## config.mk

```make
export PLATFORM = asap7
export DESIGN_NAME = sd_spi_engine_flat
export DESIGN_NICKNAME = d
export VERILOG_FILES = /design/src/rtl/sd_spi_engine_if.sv /design/src/rtl/sd_spi_engine.sv /design/src/flat_wrapper.sv
export SDC_FILE = /design/constraint.sdc
export NUM_CORES = 1
export LEC_CHECK = 0
export ABC_AREA = 1
export BUFFER_PORTS_ARGS = -buffer_cell BUFx2_ASAP7_75t_R
export CORE_UTILIZATION = 40
export CORNER = TC
export DETAILED_ROUTE_END_ITERATION = 8
export SYNTH_ARGS = -nofsm -noshare
export SYNTH_HDL_FRONTEND = slang
export SYNTH_SLANG_ARGS = --single-unit
```

## constraint.sdc

```tcl
# times in ps, capacitances in fF
create_clock -name clk -period 481 [get_ports clk]
set_clock_uncertainty 15 [all_clocks]
set_input_delay 24.05 -clock clk [delete_from_list [all_inputs] [get_ports clk]]
set_output_delay 24.05 -clock clk [all_outputs]
set_load 0.5 [all_outputs]
```

## src/rtl/sd_spi_engine_if.sv

```systemverilog
// Host/card-facing signal bundle of the SD SPI command engine.
// master: host register block plus card pins; slave: the engine.
interface sd_spi_engine_if;
    logic        en_clk;
    logic [7:0]  div_value;
    logic [6:0]  cmd;
    logic [31:0] idata;
    logic        en;
    logic        miso;
    logic        sclk;
    logic        mosi;
    logic [6:0]  resp_status;
    logic [31:0] resp_long_status;
    logic        valid_status;
    logic        rdy;

    modport master (
        output en_clk, div_value, cmd, idata, en, miso,
        input  sclk, mosi, resp_status, resp_long_status, valid_status, rdy
    );

    modport slave (
        input  en_clk, div_value, cmd, idata, en, miso,
        output sclk, mosi, resp_status, resp_long_status, valid_status, rdy
    );
endinterface

```

## src/rtl/sd_spi_engine.sv

```systemverilog
// SD-card SPI command engine: SCLK divider plus a command/response
// sequencer (48-bit command out, R1 in, optional 32-bit R3/R7 trailer).
module sd_spi_engine (
    input  logic            clk,
    input  logic            rst,
    sd_spi_engine_if.slave  bus
);

    typedef enum logic [2:0] {StIdle, StSend, StWait, StR1, StLong} state_e;

    state_e      state_q, state_d;

    logic [7:0]  div_cnt_q;
    logic        sclk_q;
    logic        sclk_prev_q;
    logic        sclk_rise;
    logic        sclk_fall;

    logic [47:0] tx_q;
    logic        mosi_q;
    logic [5:0]  bit_cnt_q;
    logic [5:0]  wait_cnt_q;
    logic [38:0] rx_q;
    logic [38:0] rx_next;
    logic [5:0]  cmd_idx_q;
    logic        armed_q;
    logic [6:0]  resp_status_q;
    logic [31:0] resp_long_q;
    logic        valid_q;
    logic        long_cmd;

    logic [39:0] frame_head;
    logic [47:0] frame;

    // FSM output strobes
    logic rdy;
    logic start;
    logic abort;
    logic shift_out;
    logic send_last;
    logic bit_step;
    logic wait_step;
    logic r1_start;
    logic timeout;
    logic r1_done;
    logic long_done;
    logic rx_step;

    // Bit 6 of cmd is reserved.
    logic unused_cmd_rsvd;
    assign unused_cmd_rsvd = bus.cmd[6];

    // CRC7, polynomial x^7 + x^3 + 1, initial value 0, MSB first.
    function automatic logic [6:0] crc7(input logic [39:0] data);
        logic [6:0] crc;
        logic       fb;
        crc = '0;
        for (int i = 39; i >= 0; i--) begin
            fb  = crc[6] ^ data[i];
            crc = {crc[5:0], 1'b0};
            if (fb) begin
                crc = crc ^ 7'h09;
            end
        end
        return crc;
    endfunction

    assign frame_head = {2'b01, bus.cmd[5:0], bus.idata};
    assign frame      = {frame_head, crc7(frame_head), 1'b1};

    assign long_cmd  = (cmd_idx_q == 6'd8) || (cmd_idx_q == 6'd58);
    assign rx_next   = {rx_q[37:0], bus.miso};
    assign sclk_rise = sclk_q & ~sclk_prev_q;
    assign sclk_fall = ~sclk_q & sclk_prev_q;

    // SCLK divider: toggle every div_value+1 clocks, parked low when disabled
    always_ff @(posedge clk) begin
        if (rst || !bus.en_clk) begin
            div_cnt_q <= '0;
            sclk_q    <= 1'b0;
        end else if (div_cnt_q == bus.div_value) begin
            div_cnt_q <= '0;
            sclk_q    <= ~sclk_q;
        end else begin
            div_cnt_q <= div_cnt_q + 8'd1;
        end
    end

    // Sequencer state register
    always_ff @(posedge clk) begin
        if (rst) begin
            state_q <= StIdle;
        end else begin
            state_q <= state_d;
        end
    end

    // Next-state logic driven by the decoded strobes
    always_comb begin
        state_d = state_q;
        if (start) begin
            state_d = StSend;
        end
        if (send_last) begin
            state_d = StWait;
        end
        if (r1_start) begin
            state_d = StR1;
        end
        if (r1_done) begin
            state_d = long_cmd ? StLong : StIdle;
        end
        if (timeout || long_done || abort) begin
            state_d = StIdle;
        end
    end

    // Output/strobe decode; abort masks every in-flight action
    always_comb begin
        rdy       = (state_q == StIdle);
        start     = rdy && bus.en && !sclk_q && armed_q;
        abort     = !rdy && !bus.en;
        shift_out = !abort && (state_q == StSend) && sclk_fall;
        send_last = !abort && (state_q == StSend) && sclk_rise && (bit_cnt_q == 6'd47);
        bit_step  = !abort && sclk_rise &&
                    ((state_q == StSend) || (state_q == StR1) || (state_q == StLong));
        r1_start  = !abort && (state_q == StWait) && sclk_rise && !bus.miso;
        wait_step = !abort && (state_q == StWait) && sclk_rise && bus.miso;
        timeout   = wait_step && (wait_cnt_q == 6'd63);
        rx_step   = !abort && sclk_rise && ((state_q == StR1) || (state_q == StLong));
        r1_done   = rx_step && (state_q == StR1) && (bit_cnt_q == 6'd6);
        long_done = rx_step && (state_q == StLong) && (bit_cnt_q == 6'd31);
    end

    // Frame shifter, response capture and host-visible status
    always_ff @(posedge clk) begin
        if (rst) begin
            sclk_prev_q   <= 1'b0;
            tx_q          <= '0;
            mosi_q        <= 1'b1;
            bit_cnt_q     <= '0;
            wait_cnt_q    <= '0;
            rx_q          <= '0;
            cmd_idx_q     <= '0;
            armed_q       <= 1'b0;
            resp_status_q <= 7'h7F;
            resp_long_q   <= '0;
            valid_q       <= 1'b0;
        end else begin
            sclk_prev_q <= sclk_q;
            valid_q     <= 1'b0;

            // One request level yields one transaction.
            if (start) begin
                armed_q <= 1'b0;
            end else if (!bus.en) begin
                armed_q <= 1'b1;
            end

            if (start) begin
                tx_q       <= frame;
                mosi_q     <= frame[47];
                bit_cnt_q  <= '0;
                wait_cnt_q <= '0;
                cmd_idx_q  <= bus.cmd[5:0];
            end
            if (abort) begin
                mosi_q <= 1'b1;
            end

            if (shift_out) begin
                tx_q   <= {tx_q[46:0], 1'b0};
                mosi_q <= tx_q[46];
            end
            if (bit_step) begin
                bit_cnt_q <= bit_cnt_q + 6'd1;
            end
            if (send_last) begin
                mosi_q <= 1'b1;
            end
            if (send_last || r1_done) begin
                bit_cnt_q <= '0;
            end
            if (wait_step) begin
                wait_cnt_q <= wait_cnt_q + 6'd1;
            end

            // The R1 start bit is always 0 and is not kept.
            if (r1_start) begin
                rx_q <= '0;
            end else if (rx_step) begin
                rx_q <= rx_next;
            end

            if (timeout) begin
                resp_status_q <= 7'h7F;
                valid_q       <= 1'b1;
            end
            if (r1_done && !long_cmd) begin
                resp_status_q <= rx_next[6:0];
                valid_q       <= 1'b1;
            end
            if (long_done) begin
                resp_status_q <= rx_next[38:32];
                resp_long_q   <= rx_next[31:0];
                valid_q       <= 1'b1;
            end
        end
    end

    assign bus.sclk             = sclk_q;
    assign bus.mosi             = mosi_q;
    assign bus.rdy              = rdy;
    assign bus.valid_status     = valid_q;
    assign bus.resp_status      = resp_status_q;
    assign bus.resp_long_status = resp_long_q;

endmodule

```

## src/flat_wrapper.sv

```systemverilog
// flat-port wrapper written by rule: the top's interface ports become plain ports
module sd_spi_engine_flat 
  (clk, rst, bus_en_clk, bus_div_value, bus_cmd, bus_idata, bus_en, bus_miso, bus_sclk, bus_mosi, bus_resp_status, bus_resp_long_status, bus_valid_status, bus_rdy);
  sd_spi_engine_if bus_i ();
  input  logic clk;
  input  logic rst;
  input wire logic [$bits(bus_i.en_clk)-1:0] bus_en_clk;
  input wire logic [$bits(bus_i.div_value)-1:0] bus_div_value;
  input wire logic [$bits(bus_i.cmd)-1:0] bus_cmd;
  input wire logic [$bits(bus_i.idata)-1:0] bus_idata;
  input wire logic [$bits(bus_i.en)-1:0] bus_en;
  input wire logic [$bits(bus_i.miso)-1:0] bus_miso;
  output wire logic [$bits(bus_i.sclk)-1:0] bus_sclk;
  output wire logic [$bits(bus_i.mosi)-1:0] bus_mosi;
  output wire logic [$bits(bus_i.resp_status)-1:0] bus_resp_status;
  output wire logic [$bits(bus_i.resp_long_status)-1:0] bus_resp_long_status;
  output wire logic [$bits(bus_i.valid_status)-1:0] bus_valid_status;
  output wire logic [$bits(bus_i.rdy)-1:0] bus_rdy;
  assign bus_i.en_clk = bus_en_clk;
  assign bus_i.div_value = bus_div_value;
  assign bus_i.cmd = bus_cmd;
  assign bus_i.idata = bus_idata;
  assign bus_i.en = bus_en;
  assign bus_i.miso = bus_miso;
  assign bus_sclk = bus_i.sclk;
  assign bus_mosi = bus_i.mosi;
  assign bus_resp_status = bus_i.resp_status;
  assign bus_resp_long_status = bus_i.resp_long_status;
  assign bus_valid_status = bus_i.valid_status;
  assign bus_rdy = bus_i.rdy;
  sd_spi_engine u_core (.clk(clk), .rst(rst), .bus(bus_i));
endmodule
```

==> run metrics, run 1 <==
status finished clean; most frequent cell after synthesis INVx1; Design Power ~1400 uW; RSZ-0062 raised after global routing no; Crit path required time between 500 and 600 ps; largest net degree at the start of global routing 75; synth-to-layout area growth 17.1%; crit-path leading delay family XOR/XNOR gates; cell area after synthesis approximately 130 sq um; hold path startpoint bus_idata[14]; setup tns final 0 ps; Mapped Cells between 1000 and 1500; post-layout min period about 430 ps; Final Hold Fails 0; core area ~310 sq um; CP endpoint kind flop; Fillers approximately 1600; die footprint between 300 and 400 sq um; CTS resizes 0; hold endpoint u_core.tx_q[22]; vias in the first global route 8365; Synth area leaders DFFHQNx1 (37%), OA21x2 (13%), INVx1 (6.6%); Die Span Y about 20 um; post-synth top area cell DFFHQNx1; Setup Crit Path Kind in2reg; CTS tree done; Post-synth top flop DFFHQNx1; clock-pin transition on the worst setup and hold timing paths 17 ps; initial drt markers between 150 and 200; final core utilization a little under half; Pleak 0.142 uW; simple-gate share of the synthesized area between 10 and 15%; achievable clock frequency 2.32 GHz; worst-path cell chain BUFx2 -> BUFx2 -> XOR2x2 -> XOR2x2 -> XOR2x2 -> NAND2x1 -> AOI21x1 -> NOR2x1 -> XOR2x2 -> XNOR2x2 -> NAND2x2 -> NAND2x2 -> XOR2x1 -> AOI21x1 -> BUFx2 -> OAI21x1 -> BUFx2 -> AOI21x1; clock sinks 158; Max Cap Viol 0; Boundary Pins between 90 and 100; largest stage delay on the critical path approximately 47 ps; M2 WL 1040 um; layout net count between 1000 and 1500; Max Slew Vio Count 0; worst min path class in2reg; latest clock arrival within the worst-skew pair 87 ps; Non-Filler Instances about 1300; Die W about 20 um; Routed WL 2360 um; commonest cells in the netlist INVx1 (188), DFFHQNx1 (158), OA21x2 (157); Least-Margin Pin Slew 127 ps; Yosys reg bits between 150 and 200; global-route wire length before repair between 3000 and 4000 um; total nets after synthesis between 1000 and 1500; ant diodes 0; Hold Path Stages 5; Final Setup Violations 0; distinct cell type count after synthesis 28; total track usage roughly 7.6%; hold slack between 3 and 4 ps; post-synthesis xor/xnor area fraction 9.17%; reg2reg path depth 11; drt wl/cell about 1.8 um; vias per cell between 6 and 7; worst IR drop on VDD ~5.0 mV; Placed Cells 1200; Vias 8769; Compound-Gate Fraction of Synth Area 30.7%; port bufs 93; crit path DAT 482 ps; Worst path slowest cell XOR2x2; worst r2r src u_core.state_q[0]; ys async rst share 0%; RePlAce Congestion 0.553; reg2reg end u_core.bus.resp_status[0]; fraction of the mapped netlist area in adder cells 0%; Worst Path Max Fanout 5; drt pass-1 iters 3; cell area power density 9840 nW/um^2; cts bufs inserted 17; CP startpoint kind input port; register area share after synthesis 36.8%; Max-Slew Margin vs Limit 60.2%; Final ANT Viol Nets 0; share of the synthesized area in the top cell type 36.8%; WL M4 167 um; GR Overflow Total 0; share of cells above drive strength 1 42.9%; largest family of logic cells by synthesized area compound AO/OA/AOI/OAI gates; H-tree depth 4; Clock Tree Root BUFx4; maximum clock path buffer count 2; Top Layer Used M5; Post-CTS Repair Setup Buffers 0; DR WL M3 about 1100 um; Residual DRC 0; FP Rows between 60 and 70; Synth Area per Inst roughly 0.12 sq um; Bufs and invs on worst path 4; final worst-path cycle share between 80 and 90%; reg2reg setup slack 65 ps; Synth warnings 1; starting density of the core 40.4%; Post-DP HPWL between 1500 and 2000 um
## through the flow
step           setup WS (ps)  cell area, sq um
6_report                49.7               147
5_1_grt                 40.3               147
4_1_cts                 52.4               146
3_5_place_dp            8.16               133
3_3_place_gp            10.9               133
2_1_floorplan           52.0               125
## layout by cell type, fill, tap and decap left out, types with 2 or more instances in the layout
master / count
INVx1: 187
BUFx2: 183
DFFHQNx1: 158
OA21x2: 157
AO21x1: 55
AND2x2: 52
NAND2x1: 51
AOI21x1: 49
NOR2x1: 46
XOR2x2: 45
AO22x1: 40
OAI21x1: 25
AND3x1: 20
XNOR2x2: 19
BUFx10: 17
OR3x1: 11
BUFx3: 11
OA211x2: 8
XOR2x1: 7
AO221x1: 7
OAI22x1: 6
OR4x1: 5
AND5x1: 4
AOI22x1: 4
BUFx24: 4
NAND2x2: 3
BUFx4f: 3
AND4x1: 2
INVx6: 2
## area by class of cell
type	instances	area (sq um)	share of cell area, %
sequential	158	46.1	31.4
clock inverter	5	0.977	0.666
multi-input combinational	619	67.4	46.0
tap	130	3.79	2.59
clock buffer	27	5.82	3.97
inverter	188	8.24	5.62
timing repair buffer	193	14.3	9.75
## worst max-delay path by stage
stage	slack, ps	end	start	cells after the start
4_1_cts	52	u_core.tx_q[4]	bus_cmd[5]	18
3_3_place_gp	11	u_core.tx_q[6]	bus_cmd[5]	13
6_report	50	u_core.tx_q[4]	bus_cmd[5]	18
3_5_place_dp	8	u_core.tx_q[6]	bus_cmd[5]	13
5_1_grt	40	u_core.tx_q[4]	bus_idata[29]	20
2_1_floorplan	52	u_core.tx_q[6]	bus_cmd[1]	12
## layer usage
metal  up-vias  GRT usage (%)
M1        3618              -
M2        4726           18.0
M3         342           14.5
M4          83           2.40
M5           0           2.23
M6           0              0
M7           -              0
## power by group
| part | switching [uW] | total, uW | internal, uW |
|---|---|---|---|
| Clock | 162 | 421 | 259 |
| Sequential | 3.77 | 411 | 407 |
| Combinational | 328 | 611 | 283 |
| Total | 494 | 1440 | 949 |
## cells by family after synthesis
group,count (synthesis)
AOI/OAI and AO/OA,353
buffers and inverters,236
xor gates and xnor gates,71
DFF,158
and+or+nand+nor,195
## worst register-to-register path, stage delays in order (launching register included)
cell	delay (ps)
DFFHQNx1	71
AND3x1	42
NOR2x1	22
INVx1	18
AND2x2	30
AND5x1	53
AND3x1	36
INVx1	13
AND3x1	19
INVx1	28
OA21x2	29
AO221x1	25
## sequential cells by signal, indices dropped and copies added (netlist names)
name                         cells
u_core.armed_q                   1
u_core.bit_cnt_q                 6
u_core.bus.mosi                  1
u_core.bus.resp_long_status     32
u_core.bus.resp_status           7
u_core.bus.sclk                  1
u_core.bus.valid_status          1
u_core.cmd_idx_q                 6
u_core.div_cnt_q                 8
u_core.rx_q                     38
u_core.sclk_prev_q               1
u_core.state_q                   3
u_core.tx_q                     47
u_core.wait_cnt_q                6
## what timing repair did
action	4_1_cts	5_1_grt
endpoints found under the hold margin	75	4
hold buffers	84	4
endpoints found under the setup margin	0	0
(Power assumes the default switching activity.)
==> inputs of run 2 (changes only) <==
- ABC_AREA: 1 -> default
==> run 2 against run 1 <==
  * Sequential power is 1% higher
  * Worst setup slack improved by 43 ps
  * Sequential share of layout area is 2.4 points higher
  * Global-route usage decreased by 0.18 points
  * Critical path depth shrank 12
  * Register-to-register slack improved by 28 ps
  * Clock power decreased by 9.5%
  * Routed wire length down 7.3%
  * Largest cell class unchanged
  * Largest power group is now registers
==> run metrics, run 2 <==
Post-DP HPWL 1430 um (-11%); crit path DAT 444 ps (-38 ps); Placed Cells 1058 (-12%); port bufs 93 (unchanged); Max Cap Viol 0 (unchanged); crit-path leading delay family simple AND/OR/NAND/NOR gates; Post-synth top flop DFFHQNx1; Mapped Cells 893 (-12%); largest stage delay on the critical path 82 ps (+35 ps); Pleak 0.131 uW (-8.1%); vias in the first global route 7500 (-10%); RSZ-0062 raised after global routing no; final worst-path cycle share 80.7% (-9.0 points); CTS resizes 0 (unchanged); Residual DRC 0 (unchanged); Synth Area per Inst 0.131 sq um (+6.2%); RePlAce Congestion 0.529 (-4.4%); core area 290 sq um (-6.3%); global-route wire length before repair 3550 um (-7.9%); ant diodes 0 (unchanged); post-layout min period 388 ps (-43.2 ps); Worst path slowest cell NAND2x1; worst-path cell chain INVx2 -> AND2x2 -> OA21x2 -> NAND2x1 -> BUFx3 -> OA211x2; cell area after synthesis 117 sq um (-6.4%); Die W 19.1 um (-2.9%); CP endpoint kind flop; drt pass-1 iters 4 (+1); Vias 8022 (-8.5%); commonest cells in the netlist DFFHQNx1 (158), INVx1 (136), AO21x1 (76); setup tns final 0 ps (unchanged); post-synth top area cell DFFHQNx1; die footprint 365 sq um (-5.8%); Register Area 46.1 sq um (unchanged); M4 Use GR 2.09% (-0.31 points); Final Hold Fails 0 (unchanged); worst IR drop on VDD 3.60 mV (-28%); area occupied by multi-input gates 60.2 sq um (-11%); Setup Crit Path Kind reg2reg; clock-pin transition on the worst setup and hold timing paths 18 ps (about the same); Bufs and invs on worst path 2 (-2); Largest Register u_core.tx_q; most frequent cells in the layout BUFx2 (181), DFFHQNx1 (158), INVx1 (135); FP Rows 63 (-3.1%); GRT busiest layer M2; Fillers 1428 (-10%); GR Util M2 17.2% (-0.78 points); initial drt markers 180 (-5.3%); drt wl/cell 1.86 um (+3.9%); H-tree depth 4 (unchanged); CTS tree done; cell area power density 7990 nW/um^2 (-19%); most frequent cell after synthesis DFFHQNx1; vias per cell 6.81 (+2.5%); total nets after synthesis 945 (-11%); maximum clock path buffer count 2 (unchanged); Routed WL 2190 um (-7.3%); Least-Margin Pin Slew 142 ps (+14.8 ps); clock sinks 158 (unchanged); hold buffers post-CTS 88 (+4.8%); worst min path class in2reg; largest net degree at the start of global routing 54 (-28%); Boundary Pins 95 (unchanged); layout net count 1091 (-11%); register area share after synthesis 39.3% (+2.5 points); Max-Slew Margin vs Limit 55.5% (-4.6 points); Synth area leaders DFFHQNx1 (39%), OA211x2 (7.5%), XNOR2x2 (6.8%); GR Overflow Total 0 (unchanged); Final Setup Violations 0 (unchanged); Non-Filler Instances 1178 (-11%); synth-to-layout area growth 16.3%; Yosys reg bits 158 (unchanged); achievable clock frequency 2.58 GHz (+11%); Max Slew Vio Count 0 (unchanged); latest clock arrival within the worst-skew pair 87 ps (about the same); status finished clean; most common cell after layout, fill and taps aside BUFx2; share of the synthesized area in the top cell type 39.3% (+2.5 points); Synth warnings 1 (unchanged); GR Util M3 14.6% (+0.12 points); share of cells above drive strength 1 44.9% (+1.9 points); total track usage 7.41% (-0.18 points); Final ANT Viol Nets 0 (unchanged); Clock Tree Root BUFx4; Worst Path Max Fanout 25 (+20); distinct cell type count after synthesis 34 (+21%); Crit path required time 537 ps (+5 ps); cts bufs inserted 17 (unchanged); Die Span Y 19.1 um (-2.9%); Largest register FFs 47 (unchanged); starting density of the core 40.4% (about the same); ys async rst share 0% (unchanged); CP startpoint kind flop; Post-CTS Repair Setup Buffers 0 (unchanged)
[run 2: changes by cell type after synthesis, sizes merged, moves of 17 or more]
cell | before | now
OA211 | 8 | 75
OA21 | 157 | 65
AO21 | 55 | 76
AOI21 | 49 | 7
NAND2 | 54 | 24
BUF | 48 | 65
XNOR2 | 19 | 66
INV | 188 | 137
AND2 | 52 | 18
AND3 | 20 | 52
XOR2 | 52 | 21
NOR2 | 46 | 28
OAI21 | 25 | 4
[run 2: cell families (layout without fill, tap and decap cells)]
kind of cell,after synthesis,in the layout,synth area share [%]
flip-flops,158,158,39.3
AO/OA/AOI/OAI,279,279,26.4
XOR/XNOR,87,87,12.1
buffers and inverters,202,361,9.38
AND/OR/NAND/NOR,167,167,12.8
[run 2: worst register-to-register path: stages (launching register included)]
cell,delay [ps]
DFFHQNx1,81
INVx2,16
AND2x2,28
OA21x2,47
NAND2x1,86
BUFx3,57
OA211x2,44
[run 2: worst paths after layout]
check                       start                 to  slack [ps]  depth (start not counted)
setup / recovery  u_core.bus.sclk    u_core.rx_q[24]          93                          6
hold / removal             bus_en  u_core.state_q[1]           3                          5
hold reg to reg    u_core.tx_q[4]     u_core.tx_q[5]          51                          2
setup reg to reg  u_core.bus.sclk    u_core.rx_q[24]          93                          6
[run 2: area by class of cell]
cell class / count / share of cell area (%)
multi-input combinational: 533 / 44.1
sequential: 158 / 33.8
timing repair buffer: 192 / 10.4
inverter: 137 / 4.42
clock buffer: 23 / 3.41
tap: 126 / 2.69
clock inverter: 9 / 1.20
[run 2: through the flow]
step	utilization (%)	worst slack, ps	total power, uW	area [sq um]	hold WS [ps]
after floorplan	-	122	687	117	11.6
after global placement	42.6	96.8	713	124	31.6
after detailed placement	42.6	96.7	713	124	31.2
after CTS	47.0	95.9	1100	136	0.732
after global routing	47.0	77.9	1120	136	0.453
final	47.0	92.8	1090	136	2.64
[run 2: layer usage]
metal	wire length, um	share of wire, %
M2	932	43
M3	1030	47
M4	155	7.1
M5	65	3.0
M6	0	0
M7	0	0
[run 2: power by group]
group	switching (uW)	leakage [uW]	internal [uW]	total, uW
registers	6.49	0.0346	408	415
logic	116	0.0880	179	295
clock network	168	0.00822	212	381
total	291	0.131	799	1090
==> inputs of run 3 (changes only) <==
- clock period: 481 -> 370 ps (I/O delays scaled with it)
==> run 3 against run 2 <==
  * Count of clock-buffer cells in the layout fell by 2
  * Largest cell class unchanged
  * Power rose by 29%
  * Worst setup slack got worse by 72 ps
  * Global-route usage rose by 0.19 points
  * Utilization rose by 1.1 points
  * Cell count rose by 3.2%
  * Highest routed layer unchanged
  * Routed wire length rose by 2.5%
  * Via count rose by 1.6%
  * First-iteration DRC count rose by 3.9%
==> run metrics, run 3 (synthesis gave the netlist of run 2 again) <==
CP endpoint kind flop; Routed WL 2240 um (+2.5%); synth-to-layout area growth 19.0%; layout net count 1130 (+3.6%); most common cell after layout, fill and taps aside BUFx2; drt pass-1 iters 4 (unchanged); Max-Slew Margin vs Limit 59.5% (+4.0 points); RSZ-0062 raised after global routing no; CP startpoint kind flop; Largest Register u_core.tx_q; worst-path cell chain AND3x1 -> NOR2x1 -> OR3x1 -> OR5x1 -> OA211x2 -> AND2x2 -> OR3x1; FP Rows 63 (unchanged); crit path DAT 411 ps (-33 ps); H-tree depth 4 (unchanged); Bufs and invs on worst path 0 (-2); Worst Path Max Fanout 7 (-72%); hold slack 3.17 ps (+0.526 ps); Least-Margin Pin Slew 129 ps (-12.8 ps); largest stage delay on the critical path 71 ps (-11 ps); Die Span Y 19.1 um (unchanged); cts bufs inserted 17 (unchanged); global-route wire length before repair 3660 um (+3.0%); Clock Tree Root BUFx4; vias in the first global route 7741 (+3.2%); clock sinks 158 (unchanged); starting density of the core 40.4% (unchanged); ant diodes 0 (unchanged); Final ANT Viol Nets 0 (unchanged); post-layout min period 349 ps (-39.0 ps); most frequent cells in the layout BUFx2 (210), DFFHQNx1 (158), INVx1 (135); WP depth 7 (+1); Largest register FFs 47 (unchanged); final worst-path cycle share 94.4% (+14 points); Hold Path Stages 5 (unchanged); largest net degree at the start of global routing 53 (-1.9%); drt wl/cell 1.84 um (-0.69%); Vias 8147 (+1.6%); clock-pin transition on the worst setup and hold timing paths 18 ps (about the same); Die W 19.1 um (unchanged); share of cells above drive strength 1 46.8% (+1.9 points); Pleak 0.136 uW (+4.1%); vias per cell 6.70 (-1.6%); maximum clock path buffer count 2 (unchanged); Residual DRC 0 (unchanged); GR Overflow Total 0 (unchanged); Fillers 1470 (+2.9%); achievable clock frequency 2.86 GHz (+11%); latest clock arrival within the worst-skew pair 86 ps (about the same); Worst path slowest cell DFFHQNx1; Post-DP HPWL 1460 um (+2.2%); Setup Crit Path Kind reg2reg; worst min path class in2reg; initial drt markers 187 (+3.9%); reg2reg path depth 7 (+1); port bufs 93 (unchanged); Design Power 1410 uW (+29%); Final Setup Violations 0 (unchanged); Crit path required time 432 ps (-105 ps); final core utilization 48.1% (+1.1 points); cell area power density 10100 nW/um^2 (+26%); setup tns final 0 ps (unchanged); worst IR drop on VDD 4.94 mV (+37%); critical path's most frequent cell OR3x1; Max Cap Viol 0 (unchanged); CTS tree done; Final Hold Fails 0 (unchanged); status finished clean; total track usage 7.60% (+0.19 points); Non-Filler Instances 1216 (+3.2%); die footprint 365 sq um (unchanged); crit-path leading delay family simple AND/OR/NAND/NOR gates; Max Slew Vio Count 0 (unchanged); Boundary Pins 95 (unchanged); Placed Cells 1068 (+0.95%); core area 290 sq um (unchanged); RePlAce Congestion 0.532 (+0.68%)
## run 3: final timing paths
check	startpoint	endpoint	slack, ps
worst max-delay path	u_core.state_q[2]	u_core.bus.resp_status[1]	21
worst min-delay path	bus_idata[29]	u_core.tx_q[37]	3
worst max register to register	u_core.state_q[2]	u_core.bus.resp_status[1]	21
worst min register to register	u_core.tx_q[4]	u_core.tx_q[4]	52
## run 3: final cells by class
type	count	area (sq um)	share of cell area [%]
clock inverters	10	1.97	1.41
flip-flops and latches	158	46.1	33.0
well taps	126	3.67	2.63
multi-input cells	533	60.2	43.1
inverters	137	6.02	4.32
repair buffers	231	17.4	12.5
clock buffers	21	4.24	3.04
## run 3: metrics by stage
step | cell area, sq um | worst slack [ps]
after floorplan | 117 | 11.0
after global placement | 125 | 20.0
after detailed placement | 125 | 18.5
after CTS | 139 | 19.3
after global routing | 140 | 8.71
final | 140 | 20.9
## run 3: power breakdown
part	total, uW	internal (uW)	switching, uW
Clock	477	256	221
Sequential	539	530	8.41
Combinational	390	236	154
## run 3: worst register-to-register path, stage delays in order, from the launching register on
cell      delay (ps)
DFFHQNx1          71
AND3x1            47
NOR2x1            22
OR3x1             40
OR5x1             45
OA211x2           46
AND2x2            28
OR3x1             28
## run 3: timing repair
item | in CTS | in global routing
endpoints found under the hold margin | 70 | 2
hold buffers | 115 | 2
gates resized for setup | 0 | 0
setup buffers | 0 | 0
## run 3: metal layers
layer	vias up	track usage, %	routed length (um)
M6	0	0	0
M7	-	0	0
M5	0	2.01	59
M2	4375	17.8	967
M1	3352	-	-
M3	355	15.1	1070
M4	65	2.12	145
